Note: the PDK is modified. The flow below ran on ASAP7 with modified .lib files, in which the cells' delays, pin capacitances and power were randomly rescaled. The results are therefore not those of the original ASAP7. The other PDK files (.lef, .gds, wire RC) are unchanged.

[src/rtl/cpu_ctrl_if.sv]
// Instruction/data memory handshake bundle for the multicycle controller.
// master = controller side, slave = memory side.
interface cpu_ctrl_if;
    logic [15:0] ins_in;
    logic        imem_ready_in;
    logic        imem_req_out;
    logic        dmem_req_out;
    logic        dmem_we_out;
    logic        dmem_ready_in;

    modport master (
        input  ins_in,
        input  imem_ready_in,
        input  dmem_ready_in,
        output imem_req_out,
        output dmem_req_out,
        output dmem_we_out
    );

    modport slave (
        output ins_in,
        output imem_ready_in,
        output dmem_ready_in,
        input  imem_req_out,
        input  dmem_req_out,
        input  dmem_we_out
    );
endinterface

[src/rtl/cpu_ctrl.sv]
// Multicycle control unit for the 16-bit core: fetch, decode, exec, mem.
// Optional macro CPU_CTRL_ILLEGAL_TRAP_EN: illegal opcodes trap to HALT.
module cpu_ctrl #(
    parameter int WAIT_MAX = 15,
    parameter int CNT_W    = 16
) (
    input  logic             clk,
    input  logic             rst_n,
    cpu_ctrl_if.master       bus,
    output logic             ir_load_out,
    output logic [15:0]      ir_out,
    input  logic             z_in,
    input  logic             n_in,
    output logic [2:0]       alu_op_out,
    output logic             rf_we_out,
    output logic [1:0]       ps_out,
    output logic             halted_out,
    output logic             bus_err_out,
    output logic             illegal_out,
    output logic [CNT_W-1:0] instret_out
);

    localparam logic [2:0] BOOT   = 3'd0;
    localparam logic [2:0] FETCH  = 3'd1;
    localparam logic [2:0] DECODE = 3'd2;
    localparam logic [2:0] EXEC   = 3'd3;
    localparam logic [2:0] MEM    = 3'd4;
    localparam logic [2:0] HALT   = 3'd5;

    localparam logic [1:0] PS_HOLD = 2'b00;
    localparam logic [1:0] PS_INC  = 2'b01;
    localparam logic [1:0] PS_BR   = 2'b10;
    localparam logic [1:0] PS_REG  = 2'b11;

    localparam int WAIT_W = (WAIT_MAX < 2) ? 1 : $clog2(WAIT_MAX);
    localparam logic [WAIT_W-1:0] WAIT_LAST =
        (WAIT_MAX == 0) ? '0 : WAIT_W'(WAIT_MAX - 1);

    logic [2:0]        state_q, state_d;
    logic [15:0]       ir_q, ir_d;
    logic [WAIT_W-1:0] wait_q, wait_d;
    logic [CNT_W-1:0]  instret_q, instret_d;
    logic              bus_err_q, bus_err_d;
    logic              ill_pulse;
`ifdef CPU_CTRL_ILLEGAL_TRAP_EN
    logic              illegal_q, illegal_d;
`endif

    logic [3:0] opc;
    logic [2:0] cond;
    logic       op_nop, op_alu, op_ld, op_st;
    logic       op_br, op_jr, op_hlt;
    logic       br_take;
    logic       timeout;

    assign opc    = ir_q[15:12];
    assign cond   = ir_q[11:9];
    assign op_nop = (opc == 4'h0);
    assign op_alu = (opc == 4'h1);
    assign op_ld  = (opc == 4'h2);
    assign op_st  = (opc == 4'h3);
    assign op_br  = (opc == 4'h4);
    assign op_jr  = (opc == 4'h5);
    assign op_hlt = (opc == 4'hF);

    // Ready low in the WAIT_MAX-th cycle of a wait is a bus error.
    assign timeout = (WAIT_MAX != 0) && (wait_q == WAIT_LAST);

    always_comb begin
        br_take = 1'b0;
        case (cond)
            3'b000:  br_take = 1'b1;
            3'b001:  br_take = z_in;
            3'b010:  br_take = !z_in;
            3'b011:  br_take = n_in;
            3'b100:  br_take = !n_in;
            default: br_take = 1'b0;
        endcase
    end

    always_comb begin
        state_d          = state_q;
        ir_d             = ir_q;
        wait_d           = '0;
        bus_err_d        = bus_err_q;
        ill_pulse        = 1'b0;
`ifdef CPU_CTRL_ILLEGAL_TRAP_EN
        illegal_d        = illegal_q;
`endif
        bus.imem_req_out = 1'b0;
        bus.dmem_req_out = 1'b0;
        bus.dmem_we_out  = 1'b0;
        ir_load_out      = 1'b0;
        alu_op_out       = 3'b000;
        rf_we_out        = 1'b0;
        ps_out           = PS_HOLD;

        case (state_q)
            BOOT: state_d = FETCH;
            FETCH: begin
                bus.imem_req_out = 1'b1;
                if (bus.imem_ready_in) begin
                    ir_load_out = 1'b1;
                    ir_d        = bus.ins_in;
                    state_d     = DECODE;
                end else if (timeout) begin
                    bus_err_d = 1'b1;
                    state_d   = HALT;
                end else begin
                    wait_d = wait_q + 1'b1;
                end
            end
            DECODE: state_d = EXEC;
            EXEC: begin
                state_d = FETCH;
                unique case (1'b1)
                    op_nop: ps_out = PS_INC;
                    op_alu: begin
                        alu_op_out = ir_q[11:9];
                        rf_we_out  = 1'b1;
                        ps_out     = PS_INC;
                    end
                    op_ld, op_st: state_d = MEM;
                    op_br: ps_out = br_take ? PS_BR : PS_INC;
                    op_jr: ps_out = PS_REG;
                    op_hlt: state_d = HALT;
                    default: begin
`ifdef CPU_CTRL_ILLEGAL_TRAP_EN
                        illegal_d = 1'b1;
                        state_d   = HALT;
`else
                        ill_pulse = 1'b1;
                        ps_out    = PS_INC;
`endif
                    end
                endcase
            end
            MEM: begin
                bus.dmem_req_out = 1'b1;
                bus.dmem_we_out  = op_st;
                if (bus.dmem_ready_in) begin
                    rf_we_out = op_ld;
                    ps_out    = PS_INC;
                    state_d   = FETCH;
                end else if (timeout) begin
                    bus_err_d = 1'b1;
                    state_d   = HALT;
                end else begin
                    wait_d = wait_q + 1'b1;
                end
            end
            HALT: state_d = HALT;
            default: state_d = BOOT;
        endcase

        instret_d = instret_q;
        if (ps_out != PS_HOLD)
            instret_d = instret_q + CNT_W'(1);
    end

    always_ff @(posedge clk or negedge rst_n) begin
        if (!rst_n) begin
            state_q   <= BOOT;
            ir_q      <= '0;
            wait_q    <= '0;
            instret_q <= '0;
            bus_err_q <= 1'b0;
        end else begin
            state_q   <= state_d;
            ir_q      <= ir_d;
            wait_q    <= wait_d;
            instret_q <= instret_d;
            bus_err_q <= bus_err_d;
        end
    end

`ifdef CPU_CTRL_ILLEGAL_TRAP_EN
    always_ff @(posedge clk or negedge rst_n) begin
        if (!rst_n)
            illegal_q <= 1'b0;
        else
            illegal_q <= illegal_d;
    end

    assign illegal_out = illegal_q | ill_pulse;
`else
    assign illegal_out = ill_pulse;
`endif

    assign ir_out      = ir_q;
    assign halted_out  = (state_q == HALT);
    assign bus_err_out = bus_err_q;
    assign instret_out = instret_q;

endmodule
[src/flat_wrapper.sv]
// flat-port wrapper written by rule: the top's interface ports become plain ports
module cpu_ctrl_flat 
#(
    parameter int WAIT_MAX = 15,
    parameter int CNT_W    = 16
)
  (clk, rst_n, ir_load_out, ir_out, z_in, n_in, alu_op_out, rf_we_out, ps_out, halted_out, bus_err_out, illegal_out, instret_out, bus_ins_in, bus_imem_ready_in, bus_dmem_ready_in, bus_imem_req_out, bus_dmem_req_out, bus_dmem_we_out);
  cpu_ctrl_if bus_i ();
  input  logic clk;
  input  logic rst_n;
  output logic ir_load_out;
  output logic [15:0] ir_out;
  input  logic z_in;
  input  logic n_in;
  output logic [2:0] alu_op_out;
  output logic rf_we_out;
  output logic [1:0] ps_out;
  output logic halted_out;
  output logic bus_err_out;
  output logic illegal_out;
  output logic [CNT_W-1:0] instret_out;
  input wire logic [$bits(bus_i.ins_in)-1:0] bus_ins_in;
  input wire logic [$bits(bus_i.imem_ready_in)-1:0] bus_imem_ready_in;
  input wire logic [$bits(bus_i.dmem_ready_in)-1:0] bus_dmem_ready_in;
  output wire logic [$bits(bus_i.imem_req_out)-1:0] bus_imem_req_out;
  output wire logic [$bits(bus_i.dmem_req_out)-1:0] bus_dmem_req_out;
  output wire logic [$bits(bus_i.dmem_we_out)-1:0] bus_dmem_we_out;
  assign bus_i.ins_in = bus_ins_in;
  assign bus_i.imem_ready_in = bus_imem_ready_in;
  assign bus_i.dmem_ready_in = bus_dmem_ready_in;
  assign bus_imem_req_out = bus_i.imem_req_out;
  assign bus_dmem_req_out = bus_i.dmem_req_out;
  assign bus_dmem_we_out = bus_i.dmem_we_out;
  cpu_ctrl #(.WAIT_MAX(WAIT_MAX), .CNT_W(CNT_W)) u_core (.clk(clk), .rst_n(rst_n), .bus(bus_i), .ir_load_out(ir_load_out), .ir_out(ir_out), .z_in(z_in), .n_in(n_in), .alu_op_out(alu_op_out), .rf_we_out(rf_we_out), .ps_out(ps_out), .halted_out(halted_out), .bus_err_out(bus_err_out), .illegal_out(illegal_out), .instret_out(instret_out));
endmodule
[config.mk]
export PLATFORM = asap7
export DESIGN_NAME = cpu_ctrl_flat
export DESIGN_NICKNAME = d
export VERILOG_FILES = /design/src/rtl/cpu_ctrl_if.sv /design/src/rtl/cpu_ctrl.sv /design/src/flat_wrapper.sv
export SDC_FILE = /design/constraint.sdc
export NUM_CORES = 1
export LEC_CHECK = 0
export CORE_ASPECT_RATIO = 1.5
export CORE_MARGIN = 1
export CORE_UTILIZATION = 56
export CORNER = TC
export DETAILED_ROUTE_END_ITERATION = 16
export DONT_BUFFER_PORTS = 1
export PLACE_DENSITY = 0.86
export SYNTH_ARGS = -nofsm -noshare
export SYNTH_HDL_FRONTEND = slang
export SYNTH_SLANG_ARGS = --single-unit
export TC_NLDM_LIB_FILES = /design/modified/asap7sc7p5t_AO_RVT_TT_nldm_211120.lib /design/modified/asap7sc7p5t_INVBUF_RVT_TT_nldm_220122.lib /design/modified/asap7sc7p5t_OA_RVT_TT_nldm_211120.lib /design/modified/asap7sc7p5t_SIMPLE_RVT_TT_nldm_211120.lib /design/modified/asap7sc7p5t_SEQ_RVT_TT_nldm_220123.lib
[constraint.sdc]
# times in ps, capacitances in fF
create_clock -name clk -period 250 [get_ports clk]
set_input_delay 12.5 -clock clk [delete_from_list [all_inputs] [get_ports clk]]
set_output_delay 12.5 -clock clk [all_outputs]
set_load 0.5 [all_outputs]
[asap7_excerpts/config.mk]
# Some lines of asap7/config.mk
# A value set with ?= is a default, which the design's own settings replace.
export DONT_USE_CELLS          = *x1p*_ASAP7* *xp*_ASAP7*
export DONT_USE_CELLS          += SDF* ICG*
export IO_PLACER_H             ?= M4
export IO_PLACER_V             ?= M5
export MIN_ROUTING_LAYER       ?= M2
export MIN_CLK_ROUTING_LAYER   ?= M4
export MAX_ROUTING_LAYER       ?= M7
[asap7_excerpts/tech.lef]
# Some lines of asap7/lef/asap7_tech_1x_201209.lef
LAYER M2
  TYPE ROUTING ;
  DIRECTION HORIZONTAL ;
  WIDTH 0.018 ;
  PITCH 0.045 0.036 ;
END M2
LAYER M3
  TYPE ROUTING ;
  DIRECTION VERTICAL ;
  PITCH 0.036 ;
  WIDTH 0.018 ;
END M3
LAYER M4
  TYPE ROUTING ;
  DIRECTION HORIZONTAL ;
  PITCH 0.048 ;
  WIDTH 0.024 ;
END M4
LAYER M5
  TYPE ROUTING ;
  DIRECTION VERTICAL ;
  PITCH 0.048 ;
  WIDTH 0.024 ;
END M5
LAYER M6
  TYPE ROUTING ;
  DIRECTION HORIZONTAL ;
  PITCH 0.064 ;
  WIDTH 0.032 ;
END M6
LAYER M7
  TYPE ROUTING ;
  DIRECTION VERTICAL ;
  PITCH 0.064 ;
  WIDTH 0.032 ;
  TYPE ROUTING ;
  DIRECTION VERTICAL ;
END M7
# Some lines of asap7/lef/asap7sc7p5t_28_R_1x_220121a.lef
SITE asap7sc7p5t
  CLASS CORE ;
  SIZE 0.054 BY 0.270 ;
END asap7sc7p5t
[asap7_excerpts/setRC.tcl]
# Some lines of asap7/setRC.tcl
# Resistance in kohm and capacitance in fF, per um of wire. Final timing uses extracted values instead.
set_layer_rc -layer M2 -resistance 4.62311E-02 -capacitance 1.84542E-01
set_layer_rc -layer M3 -resistance 3.63251E-02 -capacitance 1.53955E-01
set_layer_rc -layer M4 -resistance 2.03083E-02 -capacitance 1.89434E-01
set_layer_rc -layer M5 -resistance 1.93005E-02 -capacitance 1.71593E-01
set_layer_rc -layer M6 -resistance 1.18619E-02 -capacitance 1.76146E-01
set_layer_rc -layer M7 -resistance 1.25311E-02 -capacitance 1.47030E-01
set_wire_rc -signal -resistance 3.23151E-02 -capacitance 1.73323E-01
set_wire_rc -clock -resistance 5.13971E-02 -capacitance 1.44549E-01
[asap7_excerpts/modified/cells.lib]
/* modified .lib (not the original values) */
/* Excerpt of the modified library that the flow read. It holds, for a selection of cell families,
   the type with the most instances after synthesis (run 1). Some cells of the worst setup path
   after layout (run 1) are included. Some of that path's arcs have their delay table, with only the
   index points near the path's slews and loads. Of an arc's conditions, only those that set its
   delay on the path are kept. Further tables are examples, with their first few index points only.
   All files have the units and conditions of the first. Everything else is left out. */
/* /design/modified/asap7sc7p5t_AO_RVT_TT_nldm_211120.lib (modified) */
library (asap7sc7p5t_AO_RVT_TT_nldm_211120) {
  delay_model : table_lookup;
  capacitive_load_unit (1,ff);
  leakage_power_unit : "1pW";
  time_unit : "1ps";
  voltage_unit : "1V";
  nom_voltage : 0.7;
  lu_table_template (delay_template_7x7_x1) {
    variable_1 : input_net_transition;
    variable_2 : total_output_net_capacitance;
  }
  cell (AO21x1_ASAP7_75t_R) {
    area : 0.08748;
    leakage_power () {
      value : 52.1732;
    }
    pin (Y) {
      direction : output;
      function : "(A1 * A2) + (B)";
      max_capacitance : 46.08;
      timing () {
        related_pin : "A1";
        timing_sense : positive_unate;
        timing_type : combinational;
        cell_rise (delay_template_7x7_x1) {
          index_1 ("5, 10");
          index_2 ("0.72, 1.44");
          values ( \
            "19.1845, 22.9499", \
            "20.4592, 24.2228" \
          );
        }
      }
    }
    pin (A1) {
      direction : input;
      capacitance : 0.400338;
    }
    pin (A2) {
      direction : input;
      capacitance : 0.410414;
    }
    pin (B) {
      direction : input;
      capacitance : 0.410931;
    }
  }
}
/* /design/modified/asap7sc7p5t_INVBUF_RVT_TT_nldm_220122.lib (modified) */
library (asap7sc7p5t_INVBUF_RVT_TT_nldm_211120) {
  lu_table_template (delay_template_7x7_x1) {
    variable_1 : input_net_transition;
    variable_2 : total_output_net_capacitance;
  }
  power_lut_template (power_template_7x7_x1) {
    variable_1 : input_transition_time;
    variable_2 : total_output_net_capacitance;
  }
  cell (BUFx2_ASAP7_75t_R) {
    area : 0.0729;
    leakage_power () {
      value : 60.0274;
    }
    pin (Y) {
      direction : output;
      function : "A";
      max_capacitance : 92.16;
    }
    pin (A) {
      direction : input;
      capacitance : 0.55565;
    }
  }
  cell (BUFx3_ASAP7_75t_R) {
    area : 0.08748;
    pin (Y) {
      direction : output;
      function : "A";
      max_capacitance : 92.16;
      timing () {
        related_pin : "A";
        timing_sense : positive_unate;
        timing_type : combinational;
        cell_fall (delay_template_7x7_x1) {
          index_1 ("10, 20");
          index_2 ("1.44, 2.88, 5.76, 11.52");
          values ( \
            "13.7497, 15.4248, 18.2427, 23.2472", \
            "16.5169, 18.1773, 20.9796, 25.8571" \
          );
        }
      }
    }
    pin (A) {
      direction : input;
      capacitance : 0.654774;
    }
  }
  cell (INVx1_ASAP7_75t_R) {
    area : 0.04374;
    leakage_power () {
      value : 30.6953;
    }
    pin (Y) {
      direction : output;
      function : "!A";
      max_capacitance : 46.08;
      timing () {
        related_pin : "A";
        timing_sense : negative_unate;
        timing_type : combinational;
        cell_rise (delay_template_7x7_x1) {
          index_1 ("5, 10, 20");
          index_2 ("0.72, 1.44");
          values ( \
            "4.21336, 6.00316", \
            "5.30661, 7.0857", \
            "7.07185, 9.31385" \
          );
        }
      }
      internal_power () {
        related_pin : "A";
        rise_power (power_template_7x7_x1) {
          index_1 ("5, 10, 20");
          index_2 ("0.72, 1.44");
          values ( \
            "0.172638, 0.177155", \
            "0.165057, 0.169318", \
            "0.162398, 0.165092" \
          );
        }
      }
    }
    pin (A) {
      direction : input;
      capacitance : 0.464946;
    }
  }
}
/* /design/modified/asap7sc7p5t_OA_RVT_TT_nldm_211120.lib (modified) */
library (asap7sc7p5t_OA_RVT_TT_nldm_211120) {
  lu_table_template (delay_template_7x7_x1) {
    variable_1 : input_net_transition;
    variable_2 : total_output_net_capacitance;
  }
  cell (OAI21x1_ASAP7_75t_R) {
    area : 0.11664;
    leakage_power () {
      value : 107.865;
    }
    pin (Y) {
      direction : output;
      function : "(!A1 * !A2) + (!B)";
      max_capacitance : 46.08;
      timing () {
        related_pin : "A1";
        timing_sense : negative_unate;
        timing_type : combinational;
        cell_rise (delay_template_7x7_x1) {
          index_1 ("5, 10, 20");
          index_2 ("0.72, 1.44, 2.88");
          values ( \
            "7.23212, 9.22698, 13.186", \
            "8.29402, 10.3089, 14.2929", \
            "10.4966, 12.6161, 16.614" \
          );
        }
      }
    }
    pin (A1) {
      direction : input;
      capacitance : 0.8343;
    }
    pin (A2) {
      direction : input;
      capacitance : 0.714373;
    }
    pin (B) {
      direction : input;
      capacitance : 0.938018;
    }
  }
}
/* /design/modified/asap7sc7p5t_SIMPLE_RVT_TT_nldm_211120.lib (modified) */
library (asap7sc7p5t_SIMPLE_RVT_TT_nldm_211120) {
  lu_table_template (delay_template_7x7_x1) {
    variable_1 : input_net_transition;
    variable_2 : total_output_net_capacitance;
  }
  power_lut_template (power_template_7x7_x1) {
    variable_1 : input_transition_time;
    variable_2 : total_output_net_capacitance;
  }
  cell (AND3x1_ASAP7_75t_R) {
    area : 0.08748;
    leakage_power () {
      value : 84.6384;
    }
    pin (Y) {
      direction : output;
      function : "(A * B * C)";
      max_capacitance : 46.08;
      timing () {
        related_pin : "A";
        timing_sense : positive_unate;
        timing_type : combinational;
        cell_rise (delay_template_7x7_x1) {
          index_1 ("5, 10");
          index_2 ("0.72, 1.44");
          values ( \
            "19.0558, 22.3465", \
            "20.1831, 23.515" \
          );
        }
      }
      internal_power () {
        related_pin : "C";
        rise_power (power_template_7x7_x1) {
          index_1 ("5, 10, 20");
          index_2 ("0.72, 1.44");
          values ( \
            "0.0788428, 0.0822821", \
            "0.0762502, 0.0795318", \
            "0.0724279, 0.0754053" \
          );
        }
      }
    }
    pin (A) {
      direction : input;
      capacitance : 0.448214;
    }
    pin (B) {
      direction : input;
      capacitance : 0.420291;
    }
    pin (C) {
      direction : input;
      capacitance : 0.41974;
    }
  }
  cell (NAND2x1_ASAP7_75t_R) {
    area : 0.08748;
    leakage_power () {
      value : 87.5861;
    }
    pin (Y) {
      direction : output;
      function : "(!A) + (!B)";
      max_capacitance : 46.08;
      timing () {
        related_pin : "A";
        timing_sense : negative_unate;
        timing_type : combinational;
        cell_rise (delay_template_7x7_x1) {
          index_1 ("5, 10, 20");
          index_2 ("0.72, 1.44, 2.88");
          values ( \
            "9.13185, 11.7403, 16.8281", \
            "10.6414, 13.3355, 18.4063", \
            "13.8606, 16.504, 21.6375" \
          );
        }
      }
    }
    pin (A) {
      direction : input;
      capacitance : 0.910968;
    }
    pin (B) {
      direction : input;
      capacitance : 0.911105;
    }
  }
  cell (NOR2x1_ASAP7_75t_R) {
    area : 0.08748;
    leakage_power () {
      value : 50.8789;
    }
    pin (Y) {
      direction : output;
      function : "(!A * !B)";
      max_capacitance : 46.08;
      timing () {
        related_pin : "A";
        timing_sense : negative_unate;
        timing_type : combinational;
        cell_rise (delay_template_7x7_x1) {
          index_1 ("5, 10, 20");
          index_2 ("0.72, 1.44, 2.88");
          values ( \
            "6.07748, 7.91469, 11.534", \
            "7.06208, 8.91379, 12.5519", \
            "8.62534, 10.6858, 14.3435" \
          );
        }
      }
    }
    pin (A) {
      direction : input;
      capacitance : 0.801088;
    }
    pin (B) {
      direction : input;
      capacitance : 0.813744;
    }
  }
  cell (OR3x1_ASAP7_75t_R) {
    area : 0.08748;
    leakage_power () {
      value : 54.3326;
    }
    pin (Y) {
      direction : output;
      function : "(A) + (B) + (C)";
      max_capacitance : 46.08;
      timing () {
        related_pin : "C";
        timing_sense : positive_unate;
        timing_type : combinational;
        cell_fall (delay_template_7x7_x1) {
          index_1 ("10, 20");
          index_2 ("0.72, 1.44");
          values ( \
            "29.6555, 33.3242", \
            "31.7858, 35.4494" \
          );
        }
      }
    }
    pin (A) {
      direction : input;
      capacitance : 0.567849;
    }
    pin (B) {
      direction : input;
      capacitance : 0.53094;
    }
    pin (C) {
      direction : input;
      capacitance : 0.531214;
    }
  }
  cell (TIEHIx1_ASAP7_75t_R) {
    area : 0.04374;
    leakage_power () {
      value : 0.832991;
    }
    pin (H) {
      direction : output;
      function : "1";
    }
  }
  cell (XNOR2x2_ASAP7_75t_R) {
    area : 0.16038;
    leakage_power () {
      value : 177.403;
    }
    pin (Y) {
      direction : output;
      function : "(A * B) + (!A * !B)";
      max_capacitance : 92.16;
      timing () {
        related_pin : "B";
        timing_sense : negative_unate;
        timing_type : combinational;
        when : "!A";
        cell_rise (delay_template_7x7_x1) {
          index_1 ("10, 20, 40");
          index_2 ("1.44, 2.88");
          values ( \
            "27.9532, 31.0367", \
            "30.7589, 33.8658", \
            "35.4089, 38.5129" \
          );
        }
      }
    }
    pin (A) {
      direction : input;
      capacitance : 0.710038;
    }
    pin (B) {
      direction : input;
      capacitance : 0.686454;
    }
  }
}
/* /design/modified/asap7sc7p5t_SEQ_RVT_TT_nldm_220123.lib (modified) */
library (asap7sc7p5t_SEQ_RVT_TT_nldm_220123) {
  lu_table_template (delay_template_7x7) {
    variable_1 : input_net_transition;
    variable_2 : total_output_net_capacitance;
  }
  power_lut_template (passive_power_template_7x1) {
    variable_1 : input_transition_time;
  }
  cell (DFFASRHQNx1_ASAP7_75t_R) {
    area : 0.37908;
    leakage_power () {
      value : 135.621;
    }
    pin (QN) {
      direction : output;
      function : "IQN";
      max_capacitance : 46.08;
      timing () {
        related_pin : "CLK";
        timing_sense : non_unate;
        timing_type : rising_edge;
        cell_fall (delay_template_7x7) {
          index_1 ("10, 20, 40");
          index_2 ("0.72, 1.44, 2.88");
          values ( \
            "46.4639, 51.4778, 59.293", \
            "49.3513, 54.3665, 62.1833", \
            "54.2172, 59.2384, 67.0576" \
          );
        }
      }
    }
    pin (CLK) {
      direction : input;
      capacitance : 0.481415;
      internal_power () {
        when : "(!D * !RESETN * !SETN * !QN)";
        rise_power (passive_power_template_7x1) {
          index_1 ("5, 10, 20");
          values ( \
            "0.280365, 0.277313, 0.272189" \
          );
        }
      }
    }
    pin (D) {
      direction : input;
      capacitance : 0.584146;
    }
    pin (RESETN) {
      direction : input;
      capacitance : 0.769382;
    }
    pin (SETN) {
      direction : input;
      capacitance : 1.12263;
    }
    ff (IQN,IQNN) {
      clear : "!SETN";
      clocked_on : "CLK";
      next_state : "!D";
      preset : "!RESETN";
    }
  }
}
The following results are with the modified .lib, not the original.
# The excerpt's cells in the synthesized netlist (run 1)
[synth_cells_by_type]
columns = ["cell_type", "n", "total_area_um2"]
rows = [
  ["INVx1", 42, 1.837],
  ["DFFASRHQNx1", 40, 15.163],
  ["BUFx2", 24, 1.750],
  ["AND3x1", 22, 1.925],
  ["AO21x1", 20, 1.750],
  ["OR3x1", 14, 1.225],
  ["XNOR2x2", 10, 1.604],
  ["OAI21x1", 6, 0.700],
  ["NAND2x1", 6, 0.525],
  ["NOR2x1", 3, 0.262],
  ["TIEHIx1", 1, 0.044],
  ["types not in the excerpt (14)", 40, 4.622],
  ["total", 228, 31.405],
]

# Worst setup path after layout (run 1), arc by arc
# Extracted parasitics: loads include the wires, and delays are computed at the effective capacitance, not at the whole load.
[layout_launch]
path_type = "reg2reg"
launch_clk_at_ps = 39.0
[layout_path_arcs]
columns = ["cell_type", "arc", "edges", "input_wire_delay_ps", "in_slew_ps", "fanout", "output_load_fF", "cell_delay_ps"]
rows = [
  ["DFFASRHQNx1", "CLK->QN", "rise->fall", 0.0, 26.2, 2, 1.32, 55.0],
  ["OR5x1", "D->Y", "fall->fall", 0.1, 22.7, 2, 1.36, 53.4],
  ["OR5x1", "D->Y", "fall->fall", 0.1, 21.5, 1, 0.79, 49.5],
  ["BUFx3", "A->Y", "fall->fall", 0.0, 16.8, 7, 4.92, 19.0],
  ["OR3x1", "C->Y", "fall->fall", 0.6, 12.7, 1, 0.68, 30.0],
  ["XNOR2x2", "B->Y", "fall->rise", 0.1, 11.9, 1, 0.66, 26.8],
]
[layout_capture]
arrival_ps = 273.7
required_ps = 274.4
setup_slack_ps = 0.7

The following results are with the modified .lib, not the original.
==> results of run 1 <==
-- stage by stage --
stage / instance area (sq um) / std cells
after floorplan: 33.1 / 267
after global placement: 34.5 / 323
after detailed placement: 34.5 / 323
after CTS: 38.1 / 373
after global routing: 38.7 / 380
final: 38.7 / 380
-- cell usage in the layout, fill, tap and decap left out, types with 6 or more instances in the layout --
| cell type | count |
|---|---|
| AND3x1 | 22 |
| TIEHIx1 | 40 |
| DFFASRHQNx1 | 40 |
| AO21x1 | 20 |
| BUFx2 | 53 |
| XNOR2x2 | 10 |
| AND2x2 | 7 |
| OR3x1 | 14 |
| BUFx3 | 15 |
| OR4x1 | 8 |
| INVx1 | 43 |
| OAI21x1 | 6 |
-- kinds of logic after synthesis --
family | after synthesis | synth area share, %
flip-flops | 40 | 48.3
XOR/XNOR | 15 | 7.80
buffers and inverters | 66 | 11.4
AO/OA/AOI/OAI | 38 | 12.3
AND/OR/NAND/NOR | 68 | 20.0
other | 1 | 0.139
-- tightest hold or removal path, cell delays in order --
cell and delay [ps]:
AND3x1 11, AO21x1 18, AND2x2 16
-- flip-flops by register name, indices dropped and copies added, names as in the netlist --
name / count
u_core.instret_out: 16
u_core.ir_out: 16
u_core.wait_q: 4
u_core.state_q: 3
u_core.bus_err_out: 1
-- layer usage --
layer  GRT usage (%)  vias to the layer above
M6                 0                        0
M4              4.25                       40
M2              16.0                     1213
M3              18.6                      185
M7                 0                        -
M1                 -                      863
M5              3.71                        0
-- final cells by class --
cell class | instances | area [sq um] | share of cell area [%]
flip-flops and latches | 40 | 15.2 | 39.2
multi-input cells | 121 | 12.7 | 32.8
repair buffers | 63 | 4.81 | 12.4
well taps | 66 | 1.92 | 4.98
inverters | 42 | 1.85 | 4.79
tie cells | 40 | 1.75 | 4.52
clock buffers | 5 | 0.365 | 0.942
clock inverters | 3 | 0.146 | 0.377
-- timing repair --
item	in CTS	in global routing
hold buffers	42	6
setup buffers	0	1
setup endpoints to repair	1	9
resized for setup	0	2
hold endpoints to repair	57	7
pin swaps	2	4
-- power groups by stage --
stage	registers [W]	clock network (W)	logic (W)
4_1_cts	0.000115	0.0000804	0.0000145
5_1_grt	0.000115	0.0000855	0.0000173
3_3_place_gp	0.000119	0	0.00000564
2_1_floorplan	0.000119	0	0.00000686
6_report	0.000115	0.0000805	0.0000162
3_5_place_dp	0.000119	0	0.00000567
-- worst paths after layout --
path,startpoint,end,slack (ps)
worst min register to register,u_core.bus_err_out$_DFFE_PN0P_,u_core.bus_err_out$_DFFE_PN0P_,44
worst min-delay path,bus_imem_ready_in,u_core.state_q[1]$_DFF_PN0_,3
worst max-delay path,u_core.instret_out[3]$_DFFE_PN0P_,u_core.instret_out[12]$_DFFE_PN0P_,0.7
worst max register to register,u_core.instret_out[3]$_DFFE_PN0P_,u_core.instret_out[12]$_DFFE_PN0P_,0.7
min in group asynchronous,rst_n,u_core.instret_out[0]$_DFFE_PN0P_,5
max in group asynchronous,rst_n,u_core.ir_out[1]$_DFFE_PN0P_,215
==> tab_implementation.tex, run 1 <==
\begin{tabular}{lr}
\hline
Metric & Value \\
\hline
\multicolumn{2}{l}{\textbf{Floorplan}} \\
Site Rows & 33 \\
Initial Utilization & between 50\% and 60\% \\
Floorplan die area & 90.6 sq um \\
Die X & 8.11 um \\
Ports & 67 \\
Y dimension of the die & between 10 and 15 um \\
Area of the core region & about 54 sq um \\
\multicolumn{2}{l}{\textbf{Setup path}} \\
Kind of cell adding the most delay to the critical path & simple AND/OR/NAND/NOR gates \\
Worst path arrival time & 274 ps \\
Path type of the worst setup path & reg -> reg \\
Cell depth of the worst flop-to-flop path & 5 \\
Depth of the critical timing path with buffers and inverters included & 5 \\
Sum of buffers and inverters on the critical path & 1 \\
Critical Path Max Stage Delay & between 50 and 60 ps \\
List of cells traversed by the critical path & OR5x1 > OR5x1 > BUFx3 > OR3x1 > XNOR2x2 \\
Most prevalent standard cell on the critical path & OR5x1 \\
Worst path slowest cell & DFFASRHQNx1 \\
Max FO, Critical Path & 7 \\
Type of origin of the critical path & register \\
Endpoint class of the critical path & register \\
Req. time, crit path & between 200 and 300 ps \\
\multicolumn{2}{l}{\textbf{STA}} \\
Total negative setup slack & 0 ps \\
Worst slew pin tran & around 130 ps \\
Setup Viol. Count Final & 0 \\
Number of pins with negative max-slew slack in the final report & 0 \\
Relative slew slack & about three fifths \\
Fin. Hold Viols & 0 \\
Post-layout minimum cycle time & around 250 ps \\
Setup clock skew after layout & 4.12 ps \\
Worst path setup slack after routing & between 0.7 and 0.8 ps \\
Tightest hold margin & 2.69 ps \\
RSZ-0062 raised after global routing & yes \\
Peak clock frequency supported by timing & between 4000 and 5000 MHz \\
Crit share post-route & between 90\% and 100\% \\
\multicolumn{2}{l}{\textbf{Power}} \\
Worst-case vdd ir drop & $\sim$0.0022 V \\
Leakage power & 18.0 nW \\
Power per cell area & 5480 nW/um\^{}2 \\
Power share of the clock group & 38.0\% \\
Share of power burned in registers & between 50\% and 60\% \\
Switching power as a share of total power & about 33\% \\
Internal portion of total power & 0.000141 W \\
Switching power & between 0.00007 and 0.00008 W \\
Combinational cell fraction of total power & under 10\% \\
Power Total & about 0.00021 W \\
\multicolumn{2}{l}{\textbf{Yosys}} \\
Area share of the largest cell type after synthesis & 48.3\% \\
Top FF cell, synth & DFFASRHQNx1 \\
Post-synthesis cell type with the largest combined area & DFFASRHQNx1 \\
Async SR Flop Fraction & 100\% \\
Yosys warnings & 1 \\
Sequential-to-total area share from yosys stat & between 40\% and 50\% \\
Top cells by area, synth & DFFASRHQNx1 48\%, AND3x1 6.1\%, INVx1 5.8\%, AO21x1 5.6\%, BUFx2 5.6\% \\
Netlist cell types & 25 \\
Area of the mapped netlist & 31.4 sq um \\
Count of mapped cells out of synthesis & roughly 230 \\
Synth cell count leaders & 42 x INVx1, 40 x DFFASRHQNx1, 24 x BUFx2 \\
\#FFs+latches synth & 40 \\
Mapped Avg Cell Area & $\sim$0.14 sq um \\
Most frequently used cell type in the post-synthesis netlist & INVx1 \\
\multicolumn{2}{l}{\textbf{Finish}} \\
Finished Core Util & a little under three quarters \\
Total inserted antenna cells & 0 \\
P\&R area growth vs syn & 23.2\% \\
Final net count & roughly 340 \\
Fill cell count & between 200 and 300 \\
Share of final-layout standard cells stronger than drive strength 1 & between 30\% and 40\% \\
\multicolumn{2}{l}{\textbf{Global route}} \\
Tot GR Track Use & just under 9\% \\
GR Overflow Total & 0 \\
Vias in the first global route & approximately 2200 \\
Maximum number of pins on one net before global-route repair & 41 \\
Global-route wire length before repair & 1010 um \\
\multicolumn{2}{l}{\textbf{Job}} \\
Number of max-cap violations & 0 \\
\multicolumn{2}{l}{\textbf{Routing}} \\
Number of vias per cell after detailed routing & approximately 6.1 \\
M2 Routed Length & approximately 180 um \\
Iteration-0 DRC count of the detailed router & 15 \\
DRC violation count after routing & 0 \\
Detailed Route WL & roughly 620 um \\
Top layer in use & M5 \\
ANT nets after route & 0 \\
M3 routed wirelength & $\sim$310 um \\
Total M4 wirelength after detailed routing & around 87 um \\
Vias post-DR & about 2300 \\
DRT Pass-1 Iters & 4 \\
Routed len/inst & around 1.6 um \\
\multicolumn{2}{l}{\textbf{Clocking}} \\
Clk buf depth & 2 \\
Clock tree from TritonCTS & built \\
Count of clock tree sinks & 40 \\
Clock transition at the registers of the reported paths & 28 ps \\
Clock latency on the worst-skew pair & around 40 ps \\
Clock root buffer & BUFx2 \\
H-tree depth reported by CTS & 2 \\
Cts bufs inserted & 5 \\
\multicolumn{2}{l}{\textbf{Placement}} \\
HPWL Detailed & around 440 um \\
Worst setup slack before clock tree synthesis & -4.05 ps \\
Buffers on Ports & 0 \\
Placer's final routability congestion estimate & between 0.5 and 0.6 \\
\multicolumn{2}{l}{\textbf{Run status}} \\
Run status & complete, no violations \\
\multicolumn{2}{l}{\textbf{Min path}} \\
Hold Crit Depth & 3 \\
Min-delay worst type & in -> reg \\
\hline
\end{tabular}
Note: power is estimated with default switching activity, not from simulation.
==> run 2: changes to the inputs <==
Settings changed: PLACE_DENSITY 0.86 to 0.77.
Clock period 250 ps to 225 ps, I/O delays scaled along.
The following results are with the modified .lib, not the original.
==> run 2 against run 1 <==
  * The flow now finishes with violations (hold timing, setup timing)
  * Cell count grew 4.7%
  * Power grew 14%
  * Sequential power grew 11%
  * Maximum frequency grew 1.3%
  * Hold slack lost 6.5 ps
  * Sequential share of layout area shrank 1.9 points
  * Non-clock buffer count grew 18
  * Setup slack lost 22 ps
  * Register-to-register slack lost 22 ps
  * Core utilization grew 3.7 points
  * First-iteration DRC count grew to 3.7 times the previous value
  * Critical endpoint is now u_core.instret_out[14]$_DFFE_PN0P_
  * Largest cell class unchanged
  * Largest power group unchanged
  * Highest routed layer unchanged
==> tab_implementation.tex, run 2 (synthesis gave the netlist of run 1 again) <==
\begin{tabular}{lr}
\hline
Metric & Value \\
\hline
\multicolumn{2}{l}{\textbf{Run status}} \\
Run status & finished, violations left \\
Violations in the final reports & hold timing, setup timing \\
\multicolumn{2}{l}{\textbf{Routing}} \\
ANT nets after route & 0 \\
DRC violation count after routing & 0 \\
Iteration-0 DRC count of the detailed router & 55 \\
Detailed Route WL & 650 um \\
M2 Routed Length & around 190 um \\
Routed len/inst & $\sim$1.6 um \\
Number of vias per cell after detailed routing & between 6 and 7 \\
Vias post-DR & $\sim$2400 \\
DRT Pass-1 Iters & 4 \\
Total M4 wirelength after detailed routing & roughly 99 um \\
M3 routed wirelength & approximately 320 um \\
\multicolumn{2}{l}{\textbf{Placement}} \\
Worst setup slack before clock tree synthesis & -42.3 ps \\
Placed cell count & 330 \\
Buffers on Ports & 0 \\
Placer's final routability congestion estimate & between 0.5 and 0.6 \\
Placed cell area & $\sim$35 sq um \\
HPWL Detailed & 435 um \\
\multicolumn{2}{l}{\textbf{Finish}} \\
Final cell count without fillers & 398 \\
P\&R area growth vs syn & 29.4\% \\
Multi-input logic area & 12.7 sq um \\
Share of final-layout standard cells stronger than drive strength 1 & a little over a third \\
Final net count & about 350 \\
Post-Layout Inst Area & approximately 41 sq um \\
Fill cell count & $\sim$250 \\
Most used cells in the layout excluding fill and tap cells & 50 x BUFx2, 41 x INVx1, 40 x DFFASRHQNx1, 40 x TIEHIx1, 32 x BUFx3 \\
Most frequent standard cell in the layout excluding fill and tap cells & BUFx2 \\
Area taken by flip-flops and latches & approximately 15 sq um \\
Total inserted antenna cells & 0 \\
\multicolumn{2}{l}{\textbf{Power}} \\
Worst-case vdd ir drop & approximately 0.0024 V \\
Power Total & about 0.00024 W \\
Power per cell area & 5940 nW/um\^{}2 \\
Leakage power & a little over 20 nW \\
\multicolumn{2}{l}{\textbf{Clocking}} \\
Count of clock tree sinks & 40 \\
H-tree depth reported by CTS & 2 \\
Clock latency on the worst-skew pair & 41 ps \\
Clock transition at the registers of the reported paths & $\sim$30 ps \\
Clock tree from TritonCTS & built \\
Clk buf depth & 2 \\
Clock root buffer & BUFx2 \\
Cts bufs inserted & 5 \\
\multicolumn{2}{l}{\textbf{Setup path}} \\
Cell depth of the worst flop-to-flop path & 5 \\
List of cells traversed by the critical path & OR5x1 > OR5x1 > BUFx3 > OR5x1 > XNOR2x1 \\
Critical Path Max Stage Delay & 54 ps \\
Critical register-to-register path endpoint & u\_core.instret\_out[14]\$\_DFFE\_PN0P\_ \\
Req. time, crit path & 249 ps \\
Type of origin of the critical path & register \\
Endpoint class of the critical path & register \\
Minimum setup slack among reg-to-reg paths & -21 ps \\
Path type of the worst setup path & reg -> reg \\
Most prevalent standard cell on the critical path & OR5x1 \\
Reg-to-reg startpoint & u\_core.instret\_out[0]\$\_DFFE\_PN0P\_ \\
Worst path slowest cell & DFFASRHQNx1 \\
Worst path arrival time & approximately 270 ps \\
Max FO, Critical Path & 7 \\
\multicolumn{2}{l}{\textbf{Floorplan}} \\
Floorplan die area & between 90 and 100 sq um \\
Die X & between 8 and 9 um \\
Site Rows & 33 \\
Area of the core region & between 50 and 60 sq um \\
Initial Utilization & between 50 and 60\% \\
Ports & 67 \\
Y dimension of the die & between 10 and 15 um \\
\multicolumn{2}{l}{\textbf{Min path}} \\
Min-delay worst type & in -> async \\
\multicolumn{2}{l}{\textbf{Global route}} \\
Tot GR Track Use & under 10\% \\
Vias in the first global route & roughly 2300 \\
Global-route wire length before repair & approximately 1000 um \\
Maximum number of pins on one net before global-route repair & 41 \\
GR Overflow Total & 0 \\
\multicolumn{2}{l}{\textbf{STA}} \\
Peak clock frequency supported by timing & around 4100 MHz \\
Crit share post-route & 109\% \\
Setup Viol. Count Final & 8 \\
Fin. Hold Viols & 10 \\
Post-layout minimum cycle time & between 200 and 250 ps \\
Setup clock skew after layout & between 5 and 6 ps \\
Relative slew slack & between 50\% and 60\% \\
Number of pins with negative max-slew slack in the final report & 0 \\
Worst path setup slack after routing & -21.0 ps \\
RSZ-0062 raised after global routing & yes \\
Worst slew pin tran & 146 ps \\
Tightest hold margin & -3.79 ps \\
\multicolumn{2}{l}{\textbf{Job}} \\
Number of max-cap violations & 0 \\
\hline
\end{tabular}
run 2: cell type report:
class                      instances  share of cell area (%)
timing repair buffer              81                    16.4
multi-input combinational        121                    31.3
clock buffer                       5                   0.897
sequential                        40                    37.3
inverter                          42                    4.56
tap                               66                    4.73
tie                               40                    4.30
clock inverter                     3                   0.502
run 2: stage by stage:
step	utilization (%)	setup TNS [ps]	hold slack, ps
global placement	65.3	-194	-6.17
finish	75.4	-93.8	-3.79
detailed placement	65.3	-217	-6.31
floorplan	-	-261	-6.95
CTS	73.7	-95.6	1.06
global route	75.4	-212	0.101
run 2: critical path: cells and delay by family, from the launching register on:
family        cells  cell delay [ps]
xor+xnor          1               13
flops             1               54
buf+inv           1               19
simple gates      3              144
run 2: worst max-delay path by stage:
stage                                           start                            endpoint  cells past startpoint
detailed placement  u_core.instret_out[3]$_DFFE_PN0P_  u_core.instret_out[14]$_DFFE_PN0P_                      5
CTS                 u_core.instret_out[0]$_DFFE_PN0P_  u_core.instret_out[14]$_DFFE_PN0P_                      5
finish              u_core.instret_out[0]$_DFFE_PN0P_  u_core.instret_out[14]$_DFFE_PN0P_                      5
global route        u_core.instret_out[4]$_DFFE_PN0P_  u_core.instret_out[14]$_DFFE_PN0P_                      5
floorplan           u_core.instret_out[1]$_DFFE_PN0P_  u_core.instret_out[14]$_DFFE_PN0P_                      4
global placement    u_core.instret_out[3]$_DFFE_PN0P_  u_core.instret_out[14]$_DFFE_PN0P_                      5
run 2: power by group:
part | leakage [nW] | internal [W] | switching [W] | total, W
registers | 2.82 | 0.000128 | 0 | 0.000128
clock network | 0.273 | 0.0000250 | 0.0000707 | 0.0000957
logic | 17.2 | 0.00000556 | 0.0000122 | 0.0000178
total | 20.3 | 0.000158 | 0.0000829 | 0.000241
run 2: what timing repair did:
action | CTS | global route
setup buffers | 6 | 8
hold buffers | 45 | 0
gates cloned | 1 | 0
setup endpoints to repair | 14 | 28
pin swaps | 10 | 6
endpoints found under the hold margin | 58 | 0
resized for setup | 2 | 7
run 2: per-layer routing:
layer | share of wire (%) | GRT usage, %
M2 | 29 | 16.4
M3 | 50 | 18.9
M7 | 0 | 0
M5 | 6.3 | 4.28
M6 | 0 | 0
M4 | 15 | 5.07
==> run 3: changes to the inputs <==
Settings changed: CORE_ASPECT_RATIO 1.5 to 0.6.
The following results are with the modified .lib, not the original.
==> run 3 against run 2 <==
  * Largest cell class unchanged
  * Wire length grew 6.5%
  * The run ends with setup timing unresolved
  * Sequential power is essentially flat
  * Largest power group unchanged
  * Core utilization shrank 2.1 points
  * Critical path depth is the same
  * Design area shrank 1.6%
  * Sequential share of layout area grew 0.63 points
  * Power shrank 0.73%
  * Register-to-register slack is essentially flat
  * Global-route usage grew 0.39 points
==> tab_implementation.tex, run 3 (synthesis gave the netlist of run 1 again) <==
\begin{tabular}{lr}
\hline
Metric & Value \\
\hline
\multicolumn{2}{l}{\textbf{Global route}} \\
Vias in the first global route & between 2000 and 2500 \\
M3 Track Usage GR & 18.1\% \\
GR Overflow Total & 0 \\
Tot GR Track Use & around a tenth \\
M4 routing resource usage after global routing & 4.64\% \\
Most utilized layer in the global route result & M2 \\
Maximum number of pins on one net before global-route repair & a little over 40 \\
Global-route wire length before repair & about 1100 um \\
M2 Use GR & roughly a fifth \\
\multicolumn{2}{l}{\textbf{Floorplan}} \\
Initial Utilization & $\sim$58\% \\
Site Rows & 21 \\
Die X & approximately 12 um \\
Y dimension of the die & around 7.8 um \\
Area of the core region & 54.5 sq um \\
Floorplan die area & a little over 90 sq um \\
Ports & 67 \\
\multicolumn{2}{l}{\textbf{Routing}} \\
Routed len/inst & approximately 1.9 um \\
Vias post-DR & between 2000 and 2500 \\
Detailed Route WL & between 600 and 700 um \\
DRT Pass-1 Iters & 4 \\
Iteration-0 DRC count of the detailed router & 80 \\
DRC violation count after routing & 0 \\
ANT nets after route & 0 \\
Number of vias per cell after detailed routing & roughly 6.5 \\
\multicolumn{2}{l}{\textbf{Min path}} \\
Hold Crit Depth & 3 \\
Hold\_sp & bus\_imem\_ready\_in \\
Min-delay worst type & in -> reg \\
\multicolumn{2}{l}{\textbf{STA}} \\
Relative slew slack & $\sim$58\% \\
Fin. Hold Viols & 0 \\
Number of pins with negative max-slew slack in the final report & 0 \\
Setup clock skew after layout & just under 4 ps \\
Post-layout minimum cycle time & 247 ps \\
Peak clock frequency supported by timing & approximately 4000 MHz \\
RSZ-0062 raised after global routing & yes \\
Worst slew pin tran & between 100 and 150 ps \\
Worst path setup slack after routing & -22.0 ps \\
Setup Viol. Count Final & 11 \\
Crit share post-route & 110\% \\
\multicolumn{2}{l}{\textbf{Placement}} \\
Buffers on Ports & 0 \\
Placed cell count & around 300 \\
HPWL Detailed & $\sim$500 um \\
Placer's final routability congestion estimate & between 0.5 and 0.6 \\
\multicolumn{2}{l}{\textbf{Finish}} \\
P\&R area growth vs syn & 27.3\% \\
Final cell count without fillers & 372 \\
Finished Core Util & between 70\% and 80\% \\
Share of final-layout standard cells stronger than drive strength 1 & approximately a third \\
Total inserted antenna cells & 0 \\
Most frequent standard cell in the layout excluding fill and tap cells & BUFx2 \\
Final net count & around 350 \\
Most used cells in the layout excluding fill and tap cells & 52 x BUFx2, 41 x INVx1, 40 x DFFASRHQNx1, 40 x TIEHIx1, 26 x BUFx3 \\
\multicolumn{2}{l}{\textbf{Setup path}} \\
Req. time, crit path & between 200 and 250 ps \\
Max FO, Critical Path & 7 \\
Type of origin of the critical path & register \\
Cell depth of the worst flop-to-flop path & 5 \\
Minimum setup slack among reg-to-reg paths & -22 ps \\
Setup crit start & u\_core.instret\_out[3]\$\_DFFE\_PN0P\_ \\
Path type of the worst setup path & reg -> reg \\
Worst path arrival time & 271 ps \\
Endpoint class of the critical path & register \\
Reg-to-reg startpoint & u\_core.instret\_out[3]\$\_DFFE\_PN0P\_ \\
\multicolumn{2}{l}{\textbf{Power}} \\
Combinational cell fraction of total power & roughly 7.3\% \\
Worst-case vdd ir drop & 0.00376 V \\
Leakage power & approximately 20 nW \\
Share of power burned in registers & 53.4\% \\
Switching power as a share of total power & approximately a third \\
Power per cell area & $\sim$6000 nW/um\^{}2 \\
Switching power & between 0.00008 and 0.00009 W \\
Internal portion of total power & around 0.00016 W \\
Power share of the clock group & 39.3\% \\
Power Total & about 0.00024 W \\
\multicolumn{2}{l}{\textbf{Clocking}} \\
Clock transition at the registers of the reported paths & roughly 28 ps \\
Clock tree from TritonCTS & built \\
Count of clock tree sinks & 40 \\
Clock root buffer & BUFx2 \\
Clock latency on the worst-skew pair & roughly 40 ps \\
Clk buf depth & 2 \\
Cts bufs inserted & 5 \\
H-tree depth reported by CTS & 2 \\
\multicolumn{2}{l}{\textbf{Run status}} \\
Run status & finished, violations left \\
Violations in the final reports & setup timing \\
\multicolumn{2}{l}{\textbf{Job}} \\
Number of max-cap violations & 0 \\
\hline
\end{tabular}
[run 3: cell types whose count changed in the layout (fill, tap and decap cells not counted)]
cell	before	now
BUFx2	50	52
BUFx12f	0	1
BUFx6f	4	5
BUFx3	32	26
[run 3: area by class of cell]
class | instances | area, sq um
Clock buffer | 5 | 0.365
Sequential cell | 40 | 15.2
Inverter | 42 | 1.85
Tie cell | 40 | 1.75
Multi-Input combinational cell | 121 | 12.7
Fill cell | 304 | 14.5
Timing Repair Buffer | 79 | 6.69
Clock inverter | 3 | 0.204
Tap cell | 42 | 1.22
[run 3: through the flow]
step	hold slack [ps]	TNS (ps)	cell area (sq um)	worst slack, ps
after detailed placement	-6.16	-130	34.5	-29.1
after global routing	0.379	-198	40.0	-24.7
final	2.71	-123	40.0	-22.0
after floorplan	-6.95	-261	33.1	-46.4
after global placement	-6.19	-108	34.5	-26.6
after CTS	0.972	-136	39.6	-21.6
[run 3: what timing repair did]
| item | CTS | global route |
|---|---|---|
| setup buffers | 8 | 4 |
| endpoints found under the setup margin | 15 | 28 |
| endpoints found under the hold margin | 57 | 0 |
| cloned | 0 | 0 |
| pin swaps | 14 | 9 |
| hold buffers | 47 | 0 |
| resized for setup | 5 | 2 |
[run 3: routing by layer]
layer	up-vias	routed length [um]
M1	894	-
M2	1315	241
M3	187	317
M4	40	103
M5	0	29
M6	0	0
M7	-	0
[run 3: critical path: stages, from the launching register on]
cell and delay [ps]:
DFFASRHQNx1 55, OR5x1 55, OR5x1 41, BUFx3 19
OR5x1 48, XNOR2x1 13
[run 3: final timing paths]
| kind | endpoint |
|---|---|
| worst max-delay path | u_core.instret_out[14]$_DFFE_PN0P_ |
| worst max register to register | u_core.instret_out[14]$_DFFE_PN0P_ |
| worst min register to register | u_core.bus_err_out$_DFFE_PN0P_ |
| min in group asynchronous | u_core.ir_out[2]$_DFFE_PN0P_ |
| worst min-delay path | u_core.state_q[1]$_DFF_PN0_ |
| max in group asynchronous | u_core.ir_out[10]$_DFFE_PN0P_ |
[run 3: power groups by stage]
stage | sequential, W | combinational [W] | clock, W
floorplan | 0.000132 | 0.00000762 | 0
global placement | 0.000132 | 0.00000631 | 0
detailed placement | 0.000132 | 0.00000634 | 0
CTS | 0.000128 | 0.0000173 | 0.0000953
global route | 0.000128 | 0.0000189 | 0.000102
finish | 0.000128 | 0.0000176 | 0.0000942
